**src/rtl/health_pkg.sv**
```systemverilog
// Shared types and constants for the health bar controller.
package health_pkg;

    localparam int HEALTH_W    = 9;
    localparam int FULL_HEALTH = 200;

    typedef enum logic [1:0] {
        ST_IDLE  = 2'd0,
        ST_FIGHT = 2'd1,
        ST_KO    = 2'd2
    } state_t;

    localparam logic WINNER_P1 = 1'b0;
    localparam logic WINNER_P2 = 1'b1;

    localparam logic PTR_P1 = 1'b0;

    function automatic logic [HEALTH_W-1:0] sat_sub(
        input logic [HEALTH_W-1:0] health,
        input logic [HEALTH_W-1:0] dmg
    );
        return (dmg >= health) ? '0 : health - dmg;
    endfunction

endpackage

```
**src/rtl/tick_divider.sv**
```systemverilog
// Free-running divider: one-cycle pulse every DIV clocks, cleared only by reset.
module tick_divider #(
    parameter int DIV = 250000
) (
    input  logic i_clk,
    input  logic i_rst_n,
    output logic o_tick
);

    localparam int CW = (DIV > 2) ? $clog2(DIV) : 1;

    logic [CW-1:0] r_cnt;

    always_ff @(posedge i_clk or negedge i_rst_n) begin
        if (!i_rst_n) begin
            r_cnt <= '0;
        end else if (r_cnt == CW'(DIV - 1)) begin
            r_cnt <= '0;
        end else begin
            r_cnt <= r_cnt + 1'b1;
        end
    end

    assign o_tick = (r_cnt == CW'(DIV - 1));

endmodule

```
**src/rtl/health_ctrl.sv**
```systemverilog
// Round controller for both health bars: round-robin hit arbitration, saturating damage, KO.
// Optional per-player post-hit invulnerability when HEALTH_INVULN_EN is defined.
//   state | meaning
//   IDLE  | no round yet, requests ignored
//   FIGHT | acked hits damage the target player
//   KO    | round over, hits acked and discarded
module health_ctrl
    import health_pkg::*;
#(
    parameter int FULL_HEALTH = health_pkg::FULL_HEALTH,
    parameter int DMG_W       = 6,
    parameter int DROP_DIV    = 250000
`ifdef HEALTH_INVULN_EN
    ,
    parameter int INVULN_CYCLES = 1000000
`endif
) (
    input  logic                i_clk,
    input  logic                i_rst_n,
    input  logic                i_round_start,
    input  logic                i_hit_req_p1,
    input  logic [DMG_W-1:0]    i_dmg_p1,
    output logic                o_hit_ack_p1,
    input  logic                i_hit_req_p2,
    input  logic [DMG_W-1:0]    i_dmg_p2,
    output logic                o_hit_ack_p2,
    output logic [HEALTH_W-1:0] o_health_p1,
    output logic [HEALTH_W-1:0] o_health_p2,
    output logic                o_ko,
    output logic                o_winner,
    output logic                o_drop_tick
);

    state_t              r_state;
    logic [HEALTH_W-1:0] r_health_p1;
    logic [HEALTH_W-1:0] r_health_p2;
    logic                r_ko;
    logic                r_winner;
    logic                r_ptr;

    logic                w_live;
    logic                w_both;
    logic                w_ack_p1;
    logic                w_ack_p2;
    logic                w_shield_p1;
    logic                w_shield_p2;
    logic                w_hit_p1;
    logic                w_hit_p2;
    logic [HEALTH_W-1:0] w_dmg_p1;
    logic [HEALTH_W-1:0] w_dmg_p2;
    logic [HEALTH_W-1:0] w_next_p1;
    logic [HEALTH_W-1:0] w_next_p2;

    // round_start wins over any request in the same cycle
    assign w_live   = (r_state != ST_IDLE) && !i_round_start;
    assign w_both   = i_hit_req_p1 && i_hit_req_p2;
    assign w_ack_p1 = w_live && i_hit_req_p1 && (!i_hit_req_p2 || (r_ptr == PTR_P1));
    assign w_ack_p2 = w_live && i_hit_req_p2 && (!i_hit_req_p1 || (r_ptr != PTR_P1));

    assign w_dmg_p1  = HEALTH_W'(i_dmg_p1);
    assign w_dmg_p2  = HEALTH_W'(i_dmg_p2);
    assign w_next_p1 = sat_sub(r_health_p1, w_dmg_p1);
    assign w_next_p2 = sat_sub(r_health_p2, w_dmg_p2);

    assign w_hit_p1 = w_ack_p1 && (r_state == ST_FIGHT) && (w_dmg_p1 != '0) && !w_shield_p1;
    assign w_hit_p2 = w_ack_p2 && (r_state == ST_FIGHT) && (w_dmg_p2 != '0) && !w_shield_p2;

    always_ff @(posedge i_clk or negedge i_rst_n) begin
        if (!i_rst_n) begin
            r_state     <= ST_IDLE;
            r_health_p1 <= '0;
            r_health_p2 <= '0;
            r_ko        <= 1'b0;
            r_winner    <= WINNER_P1;
            r_ptr       <= PTR_P1;
        end else if (i_round_start) begin
            r_state     <= ST_FIGHT;
            r_health_p1 <= HEALTH_W'(FULL_HEALTH);
            r_health_p2 <= HEALTH_W'(FULL_HEALTH);
            r_ko        <= 1'b0;
            r_ptr       <= PTR_P1;
        end else begin
            if (w_both && (r_state != ST_IDLE)) begin
                r_ptr <= ~r_ptr;
            end
            if (w_hit_p1) begin
                r_health_p1 <= w_next_p1;
                if (w_next_p1 == '0) begin
                    r_ko     <= 1'b1;
                    r_winner <= WINNER_P2;
                    r_state  <= ST_KO;
                end
            end else if (w_hit_p2) begin
                r_health_p2 <= w_next_p2;
                if (w_next_p2 == '0) begin
                    r_ko     <= 1'b1;
                    r_winner <= WINNER_P1;
                    r_state  <= ST_KO;
                end
            end
        end
    end

`ifdef HEALTH_INVULN_EN
    localparam int INV_W = $clog2(INVULN_CYCLES + 1);

    logic [INV_W-1:0] r_inv_p1;
    logic [INV_W-1:0] r_inv_p2;

    assign w_shield_p1 = (r_inv_p1 != '0);
    assign w_shield_p2 = (r_inv_p2 != '0);

    // Only applied hits reload; a discarded hit does not extend the window
    always_ff @(posedge i_clk or negedge i_rst_n) begin
        if (!i_rst_n) begin
            r_inv_p1 <= '0;
            r_inv_p2 <= '0;
        end else if (i_round_start) begin
            r_inv_p1 <= '0;
            r_inv_p2 <= '0;
        end else begin
            r_inv_p1 <= w_hit_p1 ? INV_W'(INVULN_CYCLES) : (w_shield_p1 ? r_inv_p1 - 1'b1 : '0);
            r_inv_p2 <= w_hit_p2 ? INV_W'(INVULN_CYCLES) : (w_shield_p2 ? r_inv_p2 - 1'b1 : '0);
        end
    end
`else
    assign w_shield_p1 = 1'b0;
    assign w_shield_p2 = 1'b0;
`endif

    tick_divider #(
        .DIV (DROP_DIV)
    ) u_drop_div (
        .i_clk   (i_clk),
        .i_rst_n (i_rst_n),
        .o_tick  (o_drop_tick)
    );

    assign o_hit_ack_p1 = w_ack_p1;
    assign o_hit_ack_p2 = w_ack_p2;
    assign o_health_p1  = r_health_p1;
    assign o_health_p2  = r_health_p2;
    assign o_ko         = r_ko;
    assign o_winner     = r_winner;

endmodule

```
**config.mk**
```make
export PLATFORM = ihp-sg13g2
export DESIGN_NAME = health_ctrl
export DESIGN_NICKNAME = d
export VERILOG_FILES = /design/src/rtl/health_pkg.sv /design/src/rtl/tick_divider.sv /design/src/rtl/health_ctrl.sv
export SDC_FILE = /design/constraint.sdc
export NUM_CORES = 1
export LEC_CHECK = 0
export BUFFER_PORTS_ARGS = -buffer_cell sg13g2_buf_2
export CAP_MARGIN = 20
export CORE_MARGIN = 25
export CORE_UTILIZATION = 32
export CTS_BUF_LIST = sg13g2_buf_2
export CTS_CLUSTER_DIAMETER = 60
export DETAILED_ROUTE_END_ITERATION = 10
export HOLD_SLACK_MARGIN = 0.08
export SLEW_MARGIN = 10
export SYNTH_ARGS = -nofsm -noshare
export SYNTH_HDL_FRONTEND = slang
export SYNTH_HIERARCHICAL = 1
export SYNTH_SLANG_ARGS = --single-unit
```
**constraint.sdc**
```tcl
create_clock -name i_clk -period 1.5 [get_ports i_clk]
set_clock_uncertainty 0.05 [all_clocks]
set_input_delay 0.3 -clock i_clk [delete_from_list [all_inputs] [get_ports i_clk]]
set_output_delay 0.3 -clock i_clk [all_outputs]
set_load 0.02 [all_outputs]
```
---- Word level (Yosys, flattened, before mapping) ----
Cells that the tools add are included.
word-level totals
  register bits after elaboration ......... 41
  logic and storage cells ................. 73
  bits of input ports ..................... 17
  output and inout port bits .............. 23
operators by class
  bitwise operators ....................... 2
  equal/unequal tests ..................... 5
  add/subtract/negate cells ............... 3
  multiplexer cells ....................... 23
  magnitude comparators ................... 2
  reductions and logical operators ........ 31
operator list
  cell                     number
  $mux W9                  7
  $add A18 B1 Y18 const B  1
  $eq A18 B18 Y1 const B   1
  $ge A6 B9 Y1             2
  $logic_not A9 Y1         2
  $mux W18                 1
  $reduce_bool A9 Y1       2
  $sub A9 B6 Y9            2
  $reduce_bool A2 Y1       6
  $logic_and A1 B1 Y1      11
  $mux W1                  10
  $mux W2                  5
  $reduce_bool A3 Y1       2
  $reduce_and A4 Y1        1
  $logic_not A1 Y1         3
  $ne A3 B2 Y1 const B     1
  $reduce_and A3 Y1        1
  $eq A2 B1 Y1 const B     1
  $logic_or A1 B1 Y1       2
  $ne A2 B1 Y1 const B     1
  $ne A2 B2 Y1 const B     1
  $not A1 Y1               2
  $reduce_and A2 Y1        1

---- Longest topological paths before layout ----
Gate-level depths: netlist of the first run.
  word-level depth ........................ 9
  depth in mapped cells ................... 10
  gate-level depth less buffers ........... 7

---- Modules after synthesis ----
Netlist of the first run, hierarchy kept.
by module, submodules not included
  module        times used  cells each  area each (µm²)  sequential area each (µm²)
  health_ctrl   1           208         2968.4           1077.8
  tick_divider  1           79          1516.8           881.8

---- Least setup slack after synthesis of the first run ----
OpenSTA, ideal clock, no wires.
  kind .................................... input-to-reg
  from .................................... input port i_round_start
  to ...................................... register r_health_p1[4] (netlist: o_health_p1[4])
  required time ........................... 1.332 ns
  stages on the path ...................... 10
  arrival time ............................ 1.272 ns
  path buffers ............................ 3
  setup slack ............................. 0.060 ns
  path through ............................ buf_4 -> a21oi_1 -> and3_1 -> nand3_1 -> buf_1 -> a21oi_1 -> o21ai_1 -> buf_4 -> nor4_2 -> a21o_1
between the ends
  cells in the longest elaborated chain, start to end .. 7
  elaborated cells on any way between the ends .. 8
  those cells by class .................... mux: 1; reduce/logical: 7
RTL lines
  item                                 RTL line           RTL
  start: declaration                   health_ctrl.sv:20  input logic i_round_start,
  $logic_not A1 Y1                     health_ctrl.sv:55  assign w_live = (r_state != ST_IDLE) && !i_round_start;
  $logic_and A1 B1 Y1                  health_ctrl.sv:55
  $logic_and A1 B1 Y1 (2 in series)    health_ctrl.sv:57  assign w_ack_p1 = w_live && i_hit_req_p1 && (!i_hit_req_p2 || (r_ptr == PTR_P1));
  net o_hit_ack_p1                     health_ctrl.sv:23  output logic o_hit_ack_p1,
  $logic_and A1 B1 Y1 (2 in series)    health_ctrl.sv:65  assign w_hit_p1 = w_ack_p1 && (r_state == ST_FIGHT) && (w_dmg_p1 != '0) && !w_shield_p1;
  $reduce_bool A2 Y1 (no source line)  -
  end signal: assignment               health_ctrl.sv:78  r_health_p1 <= HEALTH_W'(FULL_HEALTH);
  end signal: assignment               health_ctrl.sv:87  r_health_p1 <= w_next_p1;
  end: declaration                     health_ctrl.sv:35  logic [HEALTH_W-1:0] r_health_p1;
The timed path passes the listed nets, and every way through them passes these cells.
A chain may end at the register's enable or synchronous reset.

---- Worst setup path in the final report of the first run ----
  from .................................... register u_drop_div.r_cnt[4]
  to ...................................... register u_drop_div.r_cnt[4]
between the ends
  cells in the longest elaborated chain, start to end .. 2
  elaborated cells on any way between the ends .. 3
  those cells by class .................... add/sub: 1; eq/ne: 1; mux: 1
RTL lines
  item                                                      RTL line                                RTL
  start: declaration                                        tick_divider.sv:12                      logic [CW-1:0] r_cnt;
  start signal: assignment                                  tick_divider.sv:20                      r_cnt <= r_cnt + 1'b1;
  $add A18 B1 Y18 / $eq A18 B18 Y1 (equally long branches)  tick_divider.sv:20, tick_divider.sv:17
  $mux W18 (*)                                              tick_divider.sv:17                      end else if (r_cnt == CW'(DIV - 1)) begin
Every way passes the cells marked *; elsewhere a longest branch is shown, timed or not.

==> summary.txt, run 1 <==
Critical path
  – Worst-path fanout max: 5
  – Delay of the slowest critical-path stage: between 0.2 and 0.25 ns
  – Cell breakdown of the critical path: nor4_2, nand4_1, buf_1, buf_1, buf_1, buf_1, buf_1, buf_1, buf_1, buf_1, buf_1, nor3_1, o21ai_1
  – CP Capture Type: flop
  – Reg2reg start: u_drop_div/r_cnt[4]$_DFF_PN0_
  – R2R setup slack: -0.04 ns
  – Worst setup SP type: flop
  – WP data arrival: around 1.6 ns
  – Critical path's slowest cell: dfrbpq_2
  – CP required: about 1.6 ns
  – Worst setup startpoint: u_drop_div/r_cnt[4]$_DFF_PN0_
  – WS Path Type: reg2reg
  – Top cell by count, worst path: buf_1

Floorplanning
  – Die height: roughly 170 um
  – Die area: 0.02836 sq mm
  – Core region area: 0.01334 sq mm
  – I/O pin count: 40
  – Die width: about 170 um
  – Row count: 30
  – Well tap count: 0
  – Initial Utilization: 0.3363

Clocking
  – Clock Path Buffers: 2
  – CTS tree: done
  – CTS clk-pin slew, worst paths: 0.06 ns
  – Worst-Skew Late Latency: 0.25 ns
  – Root Buffer: buf_2
  – Clock Sink Count: 40
  – H-tree levels: 3
  – CTS Buf Count: 9

Detailed routing
  – DRC errors left: 0
  – First-pass DRT Iterations: 4
  – Routed wire length: 8.556 mm
  – Initial DRC count: 95
  – Avg Vias per Cell: between 5 and 6
  – Via count: around 2,200
  – Antenna-violating nets left: 0
  – DR WL/cell: about 22 um

Timing
  – Pins Over Slew Limit: 0
  – Fmax: around 650 MHz
  – Slew headroom: 0.8875
  – Final setup fails: 2
  – Max-fanout violation count: 0
  – Final hold violation count: 0
  – RSZ-0062 raised after global routing: yes
  – Final Cycle Share: 1.025
  – Worst-Margin Slew: 0.2820 ns
  – Fin worst setup slack: -0.03784 ns
  – Final min period: 1.538 ns
  – Hold_ws: between 0.15 and 0.2 ns

Power
  – Peak supply drop: about 0.0034 V
  – Power Total: 2.077 mW
  – Leak: 521.8 nW
  – P per Cell Area: ~390 mW/mm^2

Layout
  – Fin nets: about 400
  – Post-route insts no fill: between 300 and 400
  – Ant. Diodes: 0
  – # fillers: approximately 860
  – Synthesis-to-layout area growth: 18.04%
  – Layout cell share with drive strength beyond 1: 0.1688

Flow run
  – Max Cap Violations: 0

Placed design
  – HPWL Detailed: 6.909 mm
  – Placed Instances: approximately 360
  – Input/output buffers: 39
  – Gpl congestion: approximately 0.51

Global route
  – Largest net degree at the start of global routing: 9
  – GRT Total Usage: 0.04176
  – Vias in the first global route: approximately 2,300
  – Antenna violations before repair: 0
  – Total gr overflow: 0
  – First-pass GRT wire length: around 14 mm

Synth
  – Largest area contributor in the netlist: dfrbpq_1
  – Post-synth cell types: 30
  – Synth top area share: 0.4369
  – Top cells by area, synth: dfrbpq_1 44%, xnor2_1 9.4%, o21ai_1 4.9%
  – Synth Instances: ~290
  – Synth Flop Type: dfrbpq_1
  – Xor/xnor cell area share of the yosys netlist: 0.1262
  – Mean Syn Cell Area: about 16 sq um
  – Seq/Total Area, Yosys: 0.4369
  – Synth Net Count: approximately 300
  – Combinational family with the most area after synthesis: simple AND/OR/NAND/NOR gates
  – Ys Warns: 4
  – Mux cell area share after synthesis: 0.004045
  – Most frequent cell after synthesis: dfrbpq_1
  – Post-synthesis compound-gate area fraction: 0.1388
  – Flops & latches, synth: 40
  – Post-synthesis cell area: about 0.0045 sq mm
  – Simple-Gate Fraction of Synth Area: 0.2553
  – Post-synth top cells: 40 x dfrbpq_1, 29 x xnor2_1, 24 x nor2_1, 24 x o21ai_1, 23 x nand2_1

Run status
  – Failing checks: setup timing
  – Status: complete, but fails checks

Hold path
  – Hold crit path type: in2async
==> sequential cells by signal, summed over array words and instances (netlist names) <==
register	count
u_drop_div/r_cnt	18
r_state	2
r_ptr	1
o_winner	1
o_health_p2	9
o_health_p1	9
==> through the flow <==
| step | util | setup TNS (ns) | worst slack (ns) | instance area [sq um] |
|---|---|---|---|---|
| after CTS | 0.3927 | 0 | 0.007285 | 5236 |
| after global placement | 0.3815 | 0 | 0.01290 | 5088 |
| final | 0.3970 | -0.05153 | -0.03784 | 5294 |
| after floorplan | - | 0 | 0.06030 | 4485 |
| after global routing | 0.3970 | -0.5182 | -0.1333 | 5294 |
| after detailed placement | 0.3815 | -0.1218 | -0.02889 | 5088 |
==> final timing paths <==
check | to | cells past startpoint
worst max-delay path | u_drop_div/r_cnt[4]$_DFF_PN0_ | 13
worst min-delay path | u_drop_div/r_cnt[15]$_DFF_PN0_ | 1
worst max register to register | u_drop_div/r_cnt[4]$_DFF_PN0_ | 13
worst min register to register | o_winner$_DFFE_PN0P_ | 2
max in group asynchronous | o_health_p1[1]$_DFFE_PN0P_ | 3
min in group i_clk | o_health_p2[6]$_DFFE_PN0P_ | 3
==> cell usage in the layout (no fill, tap or decap), drive strengths merged <==
master / instances
buf: 103
dfrbpq: 40
xnor2: 29
o21ai: 24
nor2: 24
nand2: 23
a21oi: 19
nand2b: 19
inv: 17
nand3: 14
a21o: 14
xor2: 10
nand4: 9
nor3: 8
nor4: 8
nor2b: 7
or2: 5
and2: 4
a221oi: 3
and4: 3
and3: 1
mux2: 1
==> report_power, final <==
part	switching (mW)	internal, mW
combinational	0.158	0.125
clock	0.216	0.118
sequential	0.0208	1.44
==> per-layer routing <==
metal | up-vias | routed length [um] | track usage
Metal1 | 1209 | - | -
Metal5 | - | 0 | 0
Metal2 | 966 | 4913 | 0.1049
Metal3 | 16 | 3596 | 0.06640
Metal4 | 0 | 46 | 0
==> final cells by class <==
class                   count  area, sq um  share of cell area
clock buffers               9        81.65             0.01542
repair buffers             94        772.9              0.1460
inverters                  17        105.2             0.01988
multi-input cells         225         2370              0.4476
flip-flops and latches     40         1965              0.3711
==> kinds of logic after synthesis <==
family | Yosys count
buffers and inverters | 22
muxes | 1
xor gates and xnor gates | 39
AOI/OAI and AO/OA | 60
DFF | 40
and+or+nand+nor | 125
==> critical path: cells and delay by family (launching register included) <==
kind,cells,cell delay [ns]
buffers and inverters,9,0.62
and+or+nand+nor,3,0.46
DFF,1,0.22
AOI/OAI and AO/OA,1,0.08
==> what timing repair did <==
action	in CTS	in global routing
gates resized for setup	1	4
pin swaps	2	6
hold endpoints to repair	0	0
hold buffers	0	0
setup buffers	9	5
endpoints found under the setup margin	1	8
No activity file was read; power rests on OpenSTA's default activity.
==> run 2, diff against run 1 <==
--- a/config.mk
+++ b/config.mk
@@ -15,3 +15,2 @@
 export HOLD_SLACK_MARGIN = 0.08
-export SLEW_MARGIN = 10
 export SYNTH_ARGS = -nofsm -noshare
--- a/constraint.sdc
+++ b/constraint.sdc
@@ -4,2 +4,2 @@
 set_output_delay 0.3 -clock i_clk [all_outputs]
-set_load 0.02 [all_outputs]
+set_load 0.05 [all_outputs]
==> run 2 against run 1 <==
  * The flow now finishes without violations
  * Sequential power about the same
  * Critical path depth decreased by 9
  * Sequential share of layout area is 0.13 points higher
  * Routed wire length up 1.5%
  * Design area up 0.31%
  * Final cell count is 0.78% lower
  * Core utilization grew 0.12 points
  * Non-clock buffer count is 10 lower
  * Via count grew 2.0%
  * Flip-flop and latch count did not move
==> summary.txt, run 2 (same netlist as run 1, synthesis figures left out) <==
Timing
  – Hold_ws: 0.2207 ns (was 0.1685 ns)
  – Final Cycle Share: 0.9768 (was 1.025)
  – Final setup fails: 0 (was 2)
  – Pins Over Slew Limit: 0 (unchanged)
  – Fmax: 682.5 MHz (was 650.3 MHz)
  – Final min period: 1.465 ns (was 1.538 ns)
  – Final hold violation count: 0 (unchanged)
  – RSZ-0062 raised after global routing: yes (unchanged)
  – Worst-Margin Slew: 0.3061 ns (was 0.2820 ns)
  – Slew headroom: 0.8779 (was 0.8875)
  – Max-fanout violation count: 0 (unchanged)

Global route
  – Vias in the first global route: 2,202 (was 2,310)
  – Antenna violations before repair: 0 (unchanged)
  – First-pass GRT wire length: 13.46 mm (was 13.85 mm)
  – GRT Total Usage: 0.04162 (was 0.04176)
  – Largest net degree at the start of global routing: 9 (unchanged)
  – Total gr overflow: 0 (unchanged)

Layout
  – Synthesis-to-layout area growth: 18.41% (was 18.04%)
  – Final Util: 0.3982 (was 0.3970)
  – Layout cell share with drive strength beyond 1: 0.2147 (was 0.1688)
  – Fin nets: 394 (was 404)
  – Ant. Diodes: 0 (unchanged)
  – Commonest non-fill, non-tap cell in the layout: buf_2 (was buf_1)
  – Most frequent cells in the layout: 59 x buf_2, 39 x buf_1, 30 x dfrbpq_1 (was 52 x buf_1, 50 x buf_2, 37 x dfrbpq_1)
  – Most flops, register: u_drop_div/r_cnt (unchanged)
  – Design area: 0.005311 sq mm (was 0.005294 sq mm)
  – Max reg flops: 18 (unchanged)
  – Post-route insts no fill: 382 (was 385)

Placed design
  – Gpl congestion: 0.5084 (was 0.5081)
  – Input/output buffers: 39 (unchanged)
  – Placed Instances: 356 (was 362)
  – HPWL Detailed: 6.786 mm (was 6.909 mm)
  – Placed Area: 0.005048 sq mm (was 0.005088 sq mm)

Floorplanning
  – Core region area: 0.01334 sq mm (unchanged)
  – Die height: 168.4 um (unchanged)
  – Die area: 0.02836 sq mm (unchanged)
  – Initial Utilization: 0.3363 (unchanged)
  – Row count: 30 (unchanged)
  – I/O pin count: 40 (unchanged)
  – Well tap count: 0 (unchanged)
  – Die width: 168.4 um (unchanged)

Clocking
  – CTS clk-pin slew, worst paths: 0.07 ns (was 0.06 ns)
  – CTS Hold Buffers Added: 0 (unchanged)
  – H-tree levels: 3 (unchanged)
  – Clock Sink Count: 40 (unchanged)
  – Worst-Skew Late Latency: 0.27 ns (was 0.25 ns)
  – Root Buffer: buf_2 (unchanged)
  – CTS Buf Count: 9 (unchanged)
  – CTS tree: done (unchanged)
  – Clock Path Buffers: 2 (unchanged)

Power
  – Peak supply drop: 0.004823 V (was 0.003356 V)
  – Leak: 522.4 nW (was 521.8 nW)
  – Power Total: 2.247 mW (was 2.077 mW)
  – P per Cell Area: 423.1 mW/mm^2 (was 392.2 mW/mm^2)

Detailed routing
  – DRC errors left: 0 (unchanged)
  – First-pass DRT Iterations: 4 (unchanged)
  – Antenna-violating nets left: 0 (unchanged)
  – Routed length on Metal3: 4.158 mm (was 3.596 mm)
  – Routed wire length: 8.686 mm (was 8.556 mm)
  – Initial DRC count: 163 (was 95)
  – DR WL/cell: 22.74 um (was 22.22 um)
  – Wl on Metal2: 4.360 mm (was 4.913 mm)
  – Metal4 wire len: 168 um (was 46 um)
  – Via count: 2,234 (was 2,191)
  – Avg Vias per Cell: 5.848 (was 5.691)

Critical path
  – CP Capture Type: output pin (was flop)
  – WS Path Type: reg2out (was reg2reg)
  – Reg2reg start: o_health_p2[1]$_DFFE_PN0P_ (was u_drop_div/r_cnt[4]$_DFF_PN0_)
  – R2r worst-path depth: 8 (was 13)
  – Worst-path fanout max: 4 (was 5)
  – WP data arrival: 1.12 ns (was 1.62 ns)
  – Worst setup startpoint: u_drop_div/r_cnt[15]$_DFF_PN0_ (was u_drop_div/r_cnt[4]$_DFF_PN0_)
  – CP required: 1.15 ns (was 1.59 ns)
  – Worst setup SP type: flop (unchanged)

Flow run
  – Max Cap Violations: 0 (unchanged)

Hold path
  – Hold crit path type: in2async (unchanged)

Run status
  – Status: finished, final reports clean (was complete, but fails checks)
-- run 2: changes by cell type in the layout (fill, tap and decap cells not counted) --
cell,change
dfrbpq_1,-7
dfrbpq_2,+7
nor3_2,-1
and3_1,-1
buf_1,-13
buf_2,+9
and3_2,+1
nor3_1,+1
buf_8,+1
-- run 2: layout make-up --
class                      instances  area (sq um)
fill                             866          8025
timing repair buffer              84         720.3
multi-input combinational        225          2362
sequential                        40          1978
inverter                          17         105.2
clock buffer                      16         145.2
-- run 2: critical path, stage by stage, from the launching register on --
cell,delay (ns)
dfrbpq_1,0.23
and2_1,0.13
nand3_1,0.13
nor4_2,0.22
buf_8,0.14
-- run 2: metrics by stage --
stage / setup slack (ns) / setup TNS, ns
floorplan: 0.002311 / 0
global placement: -0.006927 / -0.006927
detailed placement: -0.07027 / -0.4092
CTS: 0.002785 / 0
global route: -0.1081 / -0.1147
finish: 0.03481 / 0
-- run 2: what timing repair did --
action	CTS	global route
setup buffers	1	9
endpoints found under the setup margin	1	12
gates resized for setup	4	9
pin swaps	2	9
-- run 2: routing by layer --
metal,track usage,vias up,share of wire
Metal1,-,1196,-
Metal2,0.09681,995,0.50
Metal3,0.07215,43,0.48
Metal4,0,0,0.019
Metal5,0,-,0
-- run 2: power breakdown --
group	total, mW	internal (mW)	switching (mW)
combinational	0.318	0.129	0.190
clock	0.469	0.207	0.262
sequential	1.46	1.44	0.0213
-- run 2: final timing paths --
| path | endpoint | slack, ns |
|---|---|---|
| hold reg to reg | o_winner$_DFFE_PN0P_ | 0.25 |
| hold / removal | u_drop_div/r_cnt[3]$_DFF_PN0_ | 0.22 |
| min in group i_clk | r_ptr$_DFFE_PN0P_ | 0.25 |
| setup / recovery | o_drop_tick | 0.03 |
| max in group asynchronous | u_drop_div/r_cnt[5]$_DFF_PN0_ | 0.79 |
| setup reg to reg | o_health_p2[4]$_DFFE_PN0P_ | 0.10 |
